### src/rtl/brq_pkg.sv
// Package for the branch resolve queue.
// Holds the default widths, the instruction size used for the
// fall-through PC and the logical layout of one queue entry.
package brq_pkg;

  localparam int BRQ_PC_W   = 32;
  localparam int BRQ_IDX_W  = 8;
  localparam int INSN_BYTES = 4;

  // Logical entry layout at the default PC width. Storage keeps the same
  // field order {pc, pred_taken, pred_target} as a flat vector so that
  // non-default PC_W values still work.
  typedef struct packed {
    logic [BRQ_PC_W-1:0] pc;
    logic                pred_taken;
    logic [BRQ_PC_W-1:0] pred_target;
  } brq_entry_t;

endpackage

### src/rtl/branch_resolve_queue_storage.sv
// brq_storage: DEPTH-entry register array for the branch resolve queue.
// Ports: clk; we/waddr/wdata single write port; raddr/rdata
// combinational read (used for the head entry).
module brq_storage #(
  parameter int DEPTH   = 4,
  parameter int ENTRY_W = 65,
  parameter int PTR_W   = $clog2(DEPTH)
) (
  input  logic               clk,
  input  logic               we,
  input  logic [PTR_W-1:0]   waddr,
  input  logic [ENTRY_W-1:0] wdata,
  input  logic [PTR_W-1:0]   raddr,
  output logic [ENTRY_W-1:0] rdata
);

  logic [ENTRY_W-1:0] mem_q [DEPTH];

  // Entry payload needs no reset: occupancy is tracked by the count register.
  always_ff @(posedge clk) begin
    if (we) begin
      mem_q[waddr] <= wdata;
    end
  end

  assign rdata = mem_q[raddr];

endmodule

### src/rtl/branch_resolve_queue.sv
// branch_resolve_queue: in-order queue of in-flight predicted branches.
// Fetch enqueues (enq_*); execute resolves the oldest (res_*). Each fired
// resolve produces a registered predictor update (upd_*) one cycle later
// and, on a mispredict, a one-cycle flush pulse with redirect_pc.
// count reports occupancy; enq_ready = not full (from registered count).
// Optional build macro BRQ_STATS_EN adds stat_resolved / stat_mispred
// saturating 32-bit counters.
// Reset: rst, synchronous, active-high.
module branch_resolve_queue
  import brq_pkg::*;
#(
  parameter int DEPTH = 4,
  parameter int PC_W  = BRQ_PC_W,
  parameter int IDX_W = BRQ_IDX_W
) (
  input  logic                   clk,
  input  logic                   rst,
  input  logic                   enq_valid,
  input  logic [PC_W-1:0]        enq_pc,
  input  logic                   enq_pred_taken,
  input  logic [PC_W-1:0]        enq_pred_target,
  output logic                   enq_ready,
  input  logic                   res_valid,
  input  logic                   res_taken,
  input  logic [PC_W-1:0]        res_target,
  output logic                   upd_valid,
  output logic [IDX_W-1:0]       upd_addr,
  output logic                   upd_taken,
  output logic                   mispredict,
  output logic [PC_W-1:0]        redirect_pc,
  output logic [$clog2(DEPTH):0] count
`ifdef BRQ_STATS_EN
  ,
  output logic [31:0]            stat_resolved,
  output logic [31:0]            stat_mispred
`endif
);

  localparam int PTR_W   = $clog2(DEPTH);
  localparam int CNT_W   = PTR_W + 1;
  localparam int ENTRY_W = 2 * PC_W + 1;

  logic [PTR_W-1:0]   head_q, head_d, tail_q, tail_d;
  logic [CNT_W-1:0]   count_q, count_d;
  logic               upd_valid_q, upd_valid_d;
  logic [IDX_W-1:0]   upd_addr_q, upd_addr_d;
  logic               upd_taken_q, upd_taken_d;
  logic               mispredict_q, mispredict_d;
  logic [PC_W-1:0]    redirect_pc_q, redirect_pc_d;

  logic               enq_fire, res_fire, mis, we;
  logic [ENTRY_W-1:0] head_entry, wdata;
  logic [PC_W-1:0]    h_pc, h_target, correct_pc;
  logic               h_taken;

  brq_storage #(.DEPTH(DEPTH), .ENTRY_W(ENTRY_W), .PTR_W(PTR_W)) u_storage (
    .clk   (clk),
    .we    (we),
    .waddr (tail_q),
    .wdata (wdata),
    .raddr (head_q),
    .rdata (head_entry)
  );

  assign wdata    = {enq_pc, enq_pred_taken, enq_pred_target};
  assign h_pc     = head_entry[ENTRY_W-1 -: PC_W];
  assign h_taken  = head_entry[PC_W];
  assign h_target = head_entry[PC_W-1:0];

  assign enq_ready = (count_q != CNT_W'(DEPTH));
  assign enq_fire  = enq_valid && enq_ready;
  assign res_fire  = res_valid && (count_q != {CNT_W{1'b0}});

  // A not-taken prediction's target is irrelevant, so only compare targets
  // when the branch was actually taken.
  assign mis = res_fire &&
               ((res_taken != h_taken) || (res_taken && (res_target != h_target)));
  assign correct_pc = res_taken ? res_target : (h_pc + PC_W'(INSN_BYTES));

  // Wrong-path enqueues are dropped in the flush cycle.
  assign we = enq_fire && !mis;

  // Next-state for pointers, occupancy and the registered update outputs.
  always_comb begin
    head_d        = head_q;
    tail_d        = tail_q;
    count_d       = count_q;
    upd_valid_d   = res_fire;
    upd_addr_d    = upd_addr_q;
    upd_taken_d   = upd_taken_q;
    mispredict_d  = mis;
    redirect_pc_d = redirect_pc_q;
    if (res_fire) begin
      upd_addr_d  = h_pc[IDX_W-1:0];
      upd_taken_d = res_taken;
    end else begin
      upd_addr_d  = upd_addr_q;
    end
    if (mis) begin
      head_d        = tail_q;
      count_d       = {CNT_W{1'b0}};
      redirect_pc_d = correct_pc;
    end else begin
      head_d  = head_q + PTR_W'(res_fire);
      tail_d  = tail_q + PTR_W'(enq_fire);
      count_d = count_q + CNT_W'(enq_fire) - CNT_W'(res_fire);
    end
  end

  // State and output registers.
  always_ff @(posedge clk) begin
    if (rst) begin
      head_q        <= '0;
      tail_q        <= '0;
      count_q       <= '0;
      upd_valid_q   <= 1'b0;
      upd_addr_q    <= '0;
      upd_taken_q   <= 1'b0;
      mispredict_q  <= 1'b0;
      redirect_pc_q <= '0;
    end else begin
      head_q        <= head_d;
      tail_q        <= tail_d;
      count_q       <= count_d;
      upd_valid_q   <= upd_valid_d;
      upd_addr_q    <= upd_addr_d;
      upd_taken_q   <= upd_taken_d;
      mispredict_q  <= mispredict_d;
      redirect_pc_q <= redirect_pc_d;
    end
  end

  assign upd_valid   = upd_valid_q;
  assign upd_addr    = upd_addr_q;
  assign upd_taken   = upd_taken_q;
  assign mispredict  = mispredict_q;
  assign redirect_pc = redirect_pc_q;
  assign count       = count_q;

`ifdef BRQ_STATS_EN
  logic [31:0] stat_resolved_q, stat_resolved_d;
  logic [31:0] stat_mispred_q, stat_mispred_d;

  // Saturating event counters.
  always_comb begin
    stat_resolved_d = stat_resolved_q;
    stat_mispred_d  = stat_mispred_q;
    if (res_fire && (stat_resolved_q != 32'hFFFF_FFFF)) begin
      stat_resolved_d = stat_resolved_q + 32'd1;
    end
    if (mis && (stat_mispred_q != 32'hFFFF_FFFF)) begin
      stat_mispred_d = stat_mispred_q + 32'd1;
    end
  end

  // Statistics registers.
  always_ff @(posedge clk) begin
    if (rst) begin
      stat_resolved_q <= 32'd0;
      stat_mispred_q  <= 32'd0;
    end else begin
      stat_resolved_q <= stat_resolved_d;
      stat_mispred_q  <= stat_mispred_d;
    end
  end

  assign stat_resolved = stat_resolved_q;
  assign stat_mispred  = stat_mispred_q;
`endif

endmodule

### config.mk
export PLATFORM = ihp-sg13g2
export DESIGN_NAME = branch_resolve_queue
export DESIGN_NICKNAME = d
export VERILOG_FILES = /design/src/rtl/brq_pkg.sv /design/src/rtl/branch_resolve_queue_storage.sv /design/src/rtl/branch_resolve_queue.sv
export SDC_FILE = /design/constraint.sdc
export NUM_CORES = 1
export LEC_CHECK = 0
export ABC_CLOCK_PERIOD_IN_PS = 2600
export BUFFER_PORTS_ARGS = -buffer_cell sg13g2_buf_1
export CAP_MARGIN = 20
export CORE_UTILIZATION = 55
export CTS_BUF_LIST = sg13g2_buf_8
export DETAILED_ROUTE_END_ITERATION = 12
export GPL_ROUTABILITY_DRIVEN = 0
export GPL_TIMING_DRIVEN = 0
export PLACE_DENSITY_LB_ADDON = 0.05
export SLEW_MARGIN = 25
export SYNTH_ARGS = -nofsm -noshare
export SYNTH_HDL_FRONTEND = slang
export SYNTH_SLANG_ARGS = --single-unit
### constraint.sdc
create_clock -name clk -period 2.6 [get_ports clk]
set_input_delay 0.52 -clock clk [delete_from_list [all_inputs] [get_ports clk]]
set_output_delay 0.52 -clock clk [all_outputs]
set_load 0.02 [all_outputs]
# Word-level counts from Yosys, hierarchy flattened
# Memory sizes are Yosys's and may differ from the RTL's. A register that Yosys moved wholly into a read port is not among the register bits.
# Index checks and enable logic that the tools add are counted.
# word_totals
register_bits	50
mem_bits_rw	260
n_memories	1
in_bits	102
# mem_list
memory	depth	word_bits	read_ports	rd_clocked_by_memory_dff	wr	line_no	rtl
u_storage.mem_q	4	65	1	1	1	branch_resolve_queue_storage.sv:17	logic [ENTRY_W-1:0] mem_q [DEPTH];
# op_classes
eq_ne	3
n_addsub	5
mux	5
reduce_logical	9
# op_table
cell	count
$add A32 B3 Y32 const B	1
$mux W32	1
$ne A32 B32 Y1	1
$logic_and A1 B1 Y1	5
$add A2 B1 Y2	2
$mux W2	2
$add A3 B1 Y3	1
$ne A3 B3 Y1 const B	1
$reduce_bool A3 Y1	1
$sub A3 B1 Y3	1
$mux W1	2
$reduce_or A2 Y1	1
$logic_not A1 Y1	1
$logic_or A1 B1 Y1	1
$ne A1 B1 Y1	1

# Longest topological paths before layout
# Gate-level depths: netlist of the first run.
# logic_depth
word_depth	8
ltp_mapped	15
mapped_depth_nobuf	8

# Modules after synthesis
# From an unflattened synthesis of the first run, not the netlist that was laid out.
# unflattened
hier_cells	1098
hier_area_um2	27872.8
# by_module_without_submodules
mod	area_each_um2	cells_each	seq_area_each_um2	instances
brq_storage	21081.5	637	12737.1	1
branch_resolve_queue	6791.3	461	2449.4	1

# Least setup slack after synthesis of the first run
# OpenSTA, ideal clock, no wires.
# synth_timing
path_kind	input port to flip-flop
start	in res_target[2]
end	mem u_storage.mem_q[2][63]
stages	12
slack_ps	623
required_ps	2478
arrival_time_ps	1856
path_buffers	4
path_cell_list	inv_1 and3_1 nor4_1 and4_1 nand3_1 or4_1 buf_2 buf_8 a21oi_2 buf_8 buf_16 mux2_1
# synth_via
elab_chain_cells	8
# synth_rtl
item	line_no	rtl
from (decl)	branch_resolve_queue.sv:25	input logic [PC_W-1:0] res_target,
$ne A32 B32 Y1	branch_resolve_queue.sv:77	((res_taken != h_taken) || (res_taken && (res_target != h_target)));
$logic_and A1 B1 Y1	branch_resolve_queue.sv:77	
$logic_or A1 B1 Y1	branch_resolve_queue.sv:77	
$logic_and A1 B1 Y1	branch_resolve_queue.sv:76	assign mis = res_fire &&
$logic_not A1 Y1	branch_resolve_queue.sv:81	assign we = enq_fire && !mis;
$logic_and A1 B1 Y1	branch_resolve_queue.sv:81	
$mux W1	branch_resolve_queue_storage.sv:21	if (we) begin
$mux W1 (implied by the code)	branch_resolve_queue_storage.sv:22	mem_q[waddr] <= wdata;
to (decl)	branch_resolve_queue_storage.sv:17	
# Every way passes these cells.

==> flow_metrics.tcl, run 1 <==
set metrics [dict create \
    cp-end-kind "flop" \
    final.setup.tns_ps 0 \
    cp_max_fo 8 \
    crit_top_cell "buf_1" \
    leakage_nw 1240 \
    io_buffers 148 \
    min_period_ps 2540 \
    synth_top_area_cell "dfrbpq_1" \
    ys_seq_area_share_pct 53.7 \
    p_per_area_mw_per_mm2 547 \
    nets 1922 \
    fmax_mhz 393 \
    grt_max_degree 9 \
    detail-route-antenna-nets 0 \
    grt_pass1_vias 11433 \
    synthDominantCellAreaShare_pct 53.7 \
    synthFlopType "dfrbpq_1" \
    ys_seq_elements 310 \
    setup_violations 0 \
    pre_cts_ws_ps -1980 \
    min_path_type "flop to flop" \
    die_w_um 262 \
    rsz0062_at_grt "yes" \
    synth_area_leaders "dfrbpq_1 54%, mux2_1 20%, mux4_1 5.8%" \
    numClockSinks 310 \
    drive_gt1_share_pct 10.3 \
    grt.total_usage_pct 11.6 \
    rows 59 \
    run_status "finished, final reports clean" \
    start_util_pct 56.0 \
    grt_pass1_wl_um 89600 \
    syn_area_mm2 0.0283 \
    firstDrtPassIters 4 \
    wl_metal3_um 28700 \
    wl_metal2_um 30700 \
    nWellTaps 0 \
    die-area_mm2 0.0686 \
    dp.cells 1723 \
    worst_path_max_delay_cell "or4_1" \
    antenna_found_initial 0 \
    drt_iter0_drc 645 \
    skew_ps 18.8 \
    wire_per_inst_um 34.2 \
    drt-total-wl_um 62200 \
    dr_total_vias 10821 \
    avgSynthCellArea_um2 23.7 \
    routed_via_density 5.94 \
    relSlewSlack_pct 87.6 \
    synth_common_cells "314 x mux2_1, 310 x dfrbpq_1, 68 x nand2_1" \
    area_delta_synth_final_pct 22.8 \
    core_area_mm2 0.0505 \
    cts.clk_slew.worst_paths_ps 40 \
    drv_fanout 0 \
    syn-instance-count 1193 \
    path_cells "buf_8 -> buf_16 -> mux2_1 -> o21ai_1 -> or4_1 -> nor4_2 -> nand3_1 -> buf_1 -> buf_1 -> buf_2 -> buf_1 -> buf_1 -> buf_1 -> buf_2 -> nor4_2 -> buf_2 -> buf_2 -> nor2_2 -> nor4_2" \
    place_area_mm2 0.0321 \
    grt_overflow 0 \
    cts-root-buf "buf_8" \
    antenna_cells 0 \
    fin_crit_sh_pct 97.8 \
    critPathArrivalTime_ps 2690 \
    metal4_length_um 2750 \
    slew_viol_final 0 \
    setup_ws_ps 56.3 \
    num_io_pins 149 \
    crit_type "flop to flop" \
    start_kind "flop" \
    required_ps 2750 \
    instances_no_fill 1821 \
    cts_tree "built" \
    worst_slew_pin_slew_ps 311 \
    max_cap_viol_count 0 \
    die_h_um 262 \
    clk_path_buf_depth 3 \
    slowest_delay_ps 270 \
    synth.distinct_cells 36 \
    timing.hold.ws_ps 293 \
    yosysWarnings 1 \
    final_area_mm2 0.0347 \
    numCtsBuffers 48 \
    htree_levels 3 \
    finalHoldViolations 0 \
    cts_hold_buf 0 \
    yosysMostFrequentCell "mux2_1" \
    peakVddDrop_mv 7.75 \
    worstSkewPairLatency_ps 300 \
    dp_hpwl_um 49200 \
    drc 0 \
]
power breakdown:
part	switching (W)	internal [W]
combinational	0.00264	0.00357
clock	0.00119	0.00139
sequential	0.000768	0.00944
total	0.00459	0.0144
worst max-delay path, delay by kind of cell (launching register included):
family | cells | cell delay, ps
AND/OR/NAND/NOR | 6 | 970
buffers and inverters | 11 | 950
flip-flops | 1 | 230
multiplexers | 1 | 150
AO/OA/AOI/OAI | 1 | 90
stage by stage:
| stage | utilization (%) | power (W) |
|---|---|---|
| 3_5_place_dp | 63.6 | 0.0159 |
| 5_1_grt | 68.8 | 0.0198 |
| 4_1_cts | 67.4 | 0.0187 |
| 6_report | 68.8 | 0.0190 |
| 2_1_floorplan | - | 0.0143 |
| 3_3_place_gp | 62.6 | 0.0156 |
path summary, 6_finish.rpt:
check                                     from              to  slack [ps]  cells past startpoint
worst min register to register  redirect_pc[1]  redirect_pc[1]         290                      2
worst max-delay path                 head_q[0]        count[2]          60                     19
worst min-delay path            redirect_pc[1]  redirect_pc[1]         290                      2
worst max register to register       head_q[0]        count[2]          60                     19
sequential cells by signal (all words and copies together), names as in the netlist:
signal and count:
upd_valid 1, upd_addr 8, redirect_pc 32, tail_q 2
count 3, upd_taken 1, mispredict 1, head_q 2
u_storage.mem_q 260
cell families (layout without fill, tap and decap cells):
kind of cell,after synthesis,after routing,share of synthesized area (%)
multiplexers,357,357,25.9
flip-flops,310,310,53.7
other,1,310,0.0256
XOR/XNOR,59,59,3.03
AND/OR/NAND/NOR,233,233,7.49
buffers and inverters,107,426,5.59
AO/OA/AOI/OAI,126,126,4.29
cell usage in the layout (no fill, tap or decap), types with 33 or more instances in the layout:
master    count
a21oi_1      45
buf_1       239
buf_8        98
dfrbpq_1    309
mux2_1      312
mux4_1       43
nand2_1      68
nand3_1      33
o21ai_1      61
tiehi       310
xnor2_1      39
area by class of cell:
cell class | instances | area [um2]
buffer | 83 | 1530
clock buffer | 49 | 1160
clock inverter | 2 | 10.9
fill | 2290 | 15800
inverter | 22 | 123
multi-input combinational | 775 | 11600
sequential | 310 | 15200
tie | 310 | 2250
timing repair buffer | 270 | 2890
timing repair:
action / 4_1_cts / 5_1_grt
setup buffers: 29 / 21
pin swaps: 11 / 18
gates resized for setup: 115 / 50
setup endpoints to repair: 302 / 243
routing by layer:
layer / part of all wire (%) / track usage, % / vias to the layer above
Metal1: - / - / 5550
Metal2: 49 / 26.7 / 4966
Metal3: 46 / 19.7 / 297
Metal4: 4.4 / 0.904 / 8
Metal5: 0.068 / 0.00503 / -
Note: power is estimated with default switching activity, not from simulation.
==> run 2: changes to the inputs <==
- REMOVE_ABC_BUFFERS: default -> 1
==> run 2 against run 1 <==
  * Fmax increased by 0.64%
  * Sequential share of layout area increased by 1.3 points
  * Die area unchanged
  * Cell count decreased by 3.1%
  * Worst hold slack improved by 2.4 ps
  * Flip-flop and latch count unchanged
  * First-iteration DRC count decreased by 5.1%
  * Critical path depth decreased by 2
  * Total power decreased by 2.9%
  * Global-route usage decreased by 0.77 points
  * Clock skew decreased by 6.5 ps
  * Utilization decreased by 1.9 points
==> flow_metrics.tcl, run 2 (synthesis results as in run 1) <==
set metrics [dict create \
    run_status "finished, final reports clean" \
    crit_top_cell "buf_8" \
    crit_type "flop to flop" \
    grt_max_degree 9 \
    worst-path-buf-inv 10 \
    clk_path_buf_depth 3 \
    max_cap_viol_count 0 \
    cts.clk_slew.worst_paths_ps 40 \
    min_path_type "flop to flop" \
    routed_via_density 5.96 \
    crit_family "buffers and inverters" \
    drv_fanout 0 \
    dp.cells 1685 \
    cp-end-kind "flop" \
    worstSkewPairLatency_ps 290 \
    rsz0062_at_grt "yes" \
    rows 59 \
    largest_register "u_storage.mem_q" \
    area_delta_synth_final_pct 19.3 \
    fmax_mhz 396 \
    p_sw_share_pct 23.3 \
    numCtsBuffers 48 \
    critPathLaunch "head_q[0]" \
    finalHoldViolations 0 \
    start_kind "flop" \
    p_per_area_mw_per_mm2 546 \
    drt_iter0_drc 612 \
    cp_max_fo 8 \
    intPower_w 0.0141 \
    nets 1867 \
    die_h_um 262 \
    pwr-share-clk_pct 14.0 \
    final_cell_mix "314 x mux2_1, 310 x tiehi, 308 x dfrbpq_1" \
    nWellTaps 0 \
    path_cells "buf_8 -> buf_8 -> buf_8 -> mux4_1 -> inv_2 -> or4_1 -> nor4_2 -> nand3_1 -> or4_1 -> buf_8 -> buf_16 -> buf_16 -> a21oi_2 -> buf_8 -> buf_16 -> buf_16 -> mux2_1" \
    numClockSinks 310 \
    grt_overflow 0 \
    start_util_pct 56.0 \
    wire_per_inst_um 32.8 \
    htree_levels 3 \
    io_buffers 148 \
    largest_reg_flops 260 \
    pwr-share-seq_pct 55.2 \
    min_period_ps 2530 \
    fin_crit_sh_pct 97.2 \
    antenna_found_initial 0 \
    detail-route-antenna-nets 0 \
    critPathArrivalTime_ps 2690 \
    instances_no_fill 1765 \
    slew_viol_final 0 \
    r2r-start "head_q[0]" \
    core_area_mm2 0.0505 \
    grt.total_usage_pct 10.9 \
    fillers 2332 \
    antenna_cells 0 \
    drt-total-wl_um 58000 \
    num_io_pins 149 \
    die-area_mm2 0.0686 \
    setup_violations 0 \
    p_sw_w 0.00431 \
    dr_total_vias 10524 \
    leakage_nw 1280 \
    p_comb_share_pct 30.8 \
    mostFrequentLayoutCell "mux2_1" \
    hold_start "upd_addr[0]" \
    die_w_um 262 \
    drc 0 \
    timing.hold.ws_ps 295 \
    grt_pass1_vias 11060 \
    dp_hpwl_um 44700 \
    drive_gt1_share_pct 8.50 \
    worst_path_max_delay_cell "or4_1" \
    required_ps 2770 \
    cts-root-buf "buf_8" \
    firstDrtPassIters 5 \
    worst_slew_pin_slew_ps 335 \
    slowest_delay_ps 250 \
    cts_tree "built" \
    peakVddDrop_mv 5.81 \
    relSlewSlack_pct 86.6 \
    grt_pass1_wl_um 85100 \
    skew_ps 12.3 \
]
[run 2: changes by cell type in the layout (fill, tap and decap cells not counted), sizes merged]
cell,before,now
buf,402,347
inv,24,23
[run 2: final timing paths]
check | endpoint | slack [ps] | cells past startpoint
max | u_storage.mem_q[1][56] | 70 | 17
min | upd_addr[0] | 300 | 2
max reg2reg | u_storage.mem_q[1][56] | 70 | 17
min reg2reg | upd_addr[0] | 300 | 2
[run 2: final cells by class]
cell class	instances	area [um2]	area share (%)
tie	310	2250	6.66
inverter	22	123	0.365
timing repair buffer	298	3510	10.4
clock buffer	49	1160	3.42
clock inverter	1	7.26	0.0215
sequential	310	15200	45.0
multi-input combinational	775	11500	34.2
[run 2: per-layer routing]
layer / vias to the layer above / GRT usage (%) / routed length (um)
Metal1: 5430 / - / -
Metal2: 4844 / 26.3 / 30000
Metal3: 243 / 17.6 / 25800
Metal4: 7 / 0.477 / 2140
Metal5: - / 0 / 44
[run 2: timing repair]
item                       in CTS  in global routing
setup endpoints to repair     300                236
setup buffers                  14                 24
gates resized for setup       134                 67
cloned                          0                  0
pin swaps                       6                  8
hold buffers                    0                  0
[run 2: stage by stage]
step / setup TNS [ps] / setup slack, ps / utilization (%) / area, um2 / power [W]
after global placement: -1459360 / -5020 / 59.7 / 30200 / 0.0159
after CTS: 0 / 4.87 / 65.1 / 32900 / 0.0182
final: 0 / 72.6 / 66.8 / 33800 / 0.0184
after detailed placement: -400100 / -1950 / 61.4 / 31000 / 0.0154
after floorplan: -706630 / -2430 / - / 29100 / 0.0144
after global routing: -1530 / -41.8 / 66.8 / 33800 / 0.0193
[run 2: worst register-to-register path, delay by kind of cell (launching register included)]
kind	cells	stage delay, ps
mux	2	390
buf+inv	10	900
compound gates	1	140
simple gates	4	740
flops	1	220
[run 2: power by group through the flow]
stage	Combinational (W)	Sequential (W)	Clock, W
floorplan	0.00416	0.0102	0
global placement	0.00544	0.0104	0
detailed placement	0.00512	0.0103	0
CTS	0.00542	0.0102	0.00260
global route	0.00612	0.0103	0.00279
finish	0.00567	0.0102	0.00259
==> run 3: changes to the inputs <==
- ABC_AREA: default -> 1
==> run 3 against run 2 <==
  * The run now ends with negative setup slack unresolved
  * Register-to-register slack lost 390 ps
  * Design area up 9.8%
  * Worst hold slack got worse by 9.8 ps
  * Routed wire length increased by 20%
  * Critical endpoint is now redirect_pc[28]
==> flow_metrics.tcl, run 3 <==
set metrics [dict create \
    peakVddDrop_mv 11.6 \
    synth.distinct_cells 32 \
    worst_slew_pin_slew_ps 295 \
    p_sw_share_pct 28.7 \
    run_status "finished with violations" \
    critPathArrivalTime_ps 3090 \
    intPower_w 0.0135 \
    critPathLaunch "head_q[0]" \
    die_h_um 258 \
    cts-root-buf "buf_8" \
    antenna_found_initial 0 \
    synth_common_cells "348 x nand2_1, 310 x dfrbpq_1, 309 x o21ai_1" \
    dp_hpwl_um 47300 \
    start_util_pct 56.1 \
    skew_ps 13.7 \
    p_per_area_mw_per_mm2 510 \
    drc 0 \
    required_ps 2770 \
    synthDominantCellAreaShare_pct 55.3 \
    area_delta_synth_final_pct 35.0 \
    p_sw_w 0.00543 \
    hold_start "u_storage.mem_q[0][50]" \
    synthFlopType "dfrbpq_1" \
    relSlewSlack_pct 88.2 \
    mostFrequentLayoutCell "nand2_1" \
    total_power_w 0.0189 \
    num_io_pins 149 \
    yosysWarnings 1 \
    cp_max_fo 6 \
    drv_fanout 0 \
    cp-end-kind "flop" \
    leakage_nw 1040 \
    synthMuxAreaShare_pct 0.198 \
    p_comb_share_pct 33.6 \
    firstDrtPassIters 4 \
    drt_iter0_drc 1082 \
    avgSynthCellArea_um2 15.6 \
    synthXorXnorAreaFrac_pct 2.06 \
    syn_area_mm2 0.0275 \
    core_area_mm2 0.0489 \
    violations "negative setup slack" \
    setup_violations 293 \
    min_period_ps 2910 \
    synth-compound-area-share_pct 20.1 \
    nets 2559 \
    setup_ws_ps -314 \
    clk_path_buf_depth 3 \
    grt.total_usage_pct 12.7 \
    numCtsBuffers 48 \
    rsz0062_at_grt "yes" \
    grt_pass1_vias 14119 \
    grt_pass1_wl_um 98600 \
    crit_type "flop to flop" \
    largest_reg_flops 260 \
    io_buffers 148 \
    fin_crit_sh_pct 112 \
    synth_comb_area_leader "compound AO/OA/AOI/OAI gates" \
    routed_via_density 5.93 \
    worstSkewPairLatency_ps 290 \
    fmax_mhz 343 \
    drive_gt1_share_pct 13.2 \
    r2r-start "head_q[0]" \
    max_cap_viol_count 0 \
    detail-route-antenna-nets 0 \
    syn-instance-count 1762 \
    drt-total-wl_um 69300 \
    slew_viol_final 0 \
    pre_cts_ws_ps -1820 \
    fillers 2019 \
    dr_total_vias 14579 \
    antenna_cells 0 \
    grt_max_degree 9 \
    pwr-share-seq_pct 52.6 \
    grt_overflow 0 \
    cts.clk_slew.worst_paths_ps 40 \
    cts_hold_buf 0 \
    htree_levels 3 \
    min_path_type "flop to flop" \
    die-area_mm2 0.0668 \
    synth_top_area_cell "dfrbpq_1" \
    pwr-share-clk_pct 13.8 \
    nWellTaps 0 \
    ys_seq_area_share_pct 55.3 \
    final_cell_mix "324 x nand2_1, 310 x tiehi, 309 x o21ai_1" \
    utilization_pct 75.8 \
    finalHoldViolations 0 \
    largest_register "u_storage.mem_q" \
    start_kind "flop" \
    yosysMostFrequentCell "nand2_1" \
    wire_per_inst_um 28.2 \
    numClockSinks 310 \
    cts_tree "built" \
    synth_area_leaders "dfrbpq_1 55%, o21ai_1 10%, nand2_1 9.2%" \
    die_w_um 258 \
    rows 58 \
    synth-simple-area-share_pct 14.9 \
    ys_seq_elements 310 \
]
==> run 3: cell count changes after synthesis, sizes merged, moves of 43 or more <==
cell / previous run / this run
inv: 22 / 168
mux2: 314 / 3
nor2: 26 / 96
a21oi: 49 / 231
o21ai: 61 / 309
nand2: 68 / 354
mux4: 43 / 0
==> run 3: worst paths after layout <==
path / slack, ps / endpoint / cells past startpoint
worst max-delay path: -310 / redirect_pc[28] / 25
worst min register to register: 290 / u_storage.mem_q[0][50] / 2
worst min-delay path: 290 / u_storage.mem_q[0][50] / 2
worst max register to register: -310 / redirect_pc[28] / 25
==> run 3: layer usage <==
metal   vias up  track usage (%)  wire (um)
Metal1     7145                -          -
Metal2     6820             30.9      35300
Metal3      608             19.9      29100
Metal4        6            0.918       4900
Metal5        -                0         43
==> run 3: power groups by stage <==
stage | clock (W) | sequential (W) | combinational [W]
global placement | 0 | 0.0101 | 0.00402
CTS | 0.00260 | 0.00988 | 0.00553
detailed placement | 0 | 0.00993 | 0.00450
global route | 0.00276 | 0.0101 | 0.00691
finish | 0.00261 | 0.00994 | 0.00636
floorplan | 0 | 0.0100 | 0.00289
==> run 3: timing repair <==
action,CTS,global route
setup endpoints to repair,300,295
resized for setup,401,151
setup buffers,103,53
pin swaps,36,56
==> run 3: area by class of cell <==
class / count / area (um2) / share of cell area, %
sequential: 310 / 15200 / 41.0
clock buffer: 49 / 1160 / 3.12
inverter: 168 / 963 / 2.60
multi-input combinational: 1162 / 10600 / 28.5
timing repair buffer: 457 / 6960 / 18.8
tie: 310 / 2250 / 6.07
clock inverter: 1 / 7.26 / 0.0196
==> run 3: kinds of logic after synthesis <==
family	after synthesis
other cells	1
mux	3
simple gates	531
xor+xnor	39
buf+inv	289
flops	310
compound gates	589
==> run 3: critical path, cell delays in order, from the launching register on <==
cell and delay (ps):
dfrbpq_2 200, buf_8 90, buf_16 80, buf_16 70, buf_16 70, inv_16 40
buf_16 70, buf_16 60, nand2_2 30, nor2b_2 80, nor2_2 100, nand2_2 90
nor3_2 90, buf_2 100, nand4_1 90, buf_2 120, nor3_2 110, nand4_1 170
nor3_2 170, nand4_1 190, nor3_2 240, buf_1 140, a21oi_2 60, o21ai_1 180
nand2b_1 110, nand2_1 40
==> run 3: stage by stage <==
step / cells / cell area [um2] / TNS, ps / hold slack (ps)
after floorplan: 1950 / 28600 / -1133210 / 266
after global placement: 2098 / 29700 / -2459430 / 275
after detailed placement: 2288 / 31000 / -442190 / 279
after CTS: 2434 / 35300 / -11400 / 289
after global routing: 2457 / 37100 / -85050 / 296
final: 2457 / 37100 / -39790 / 285
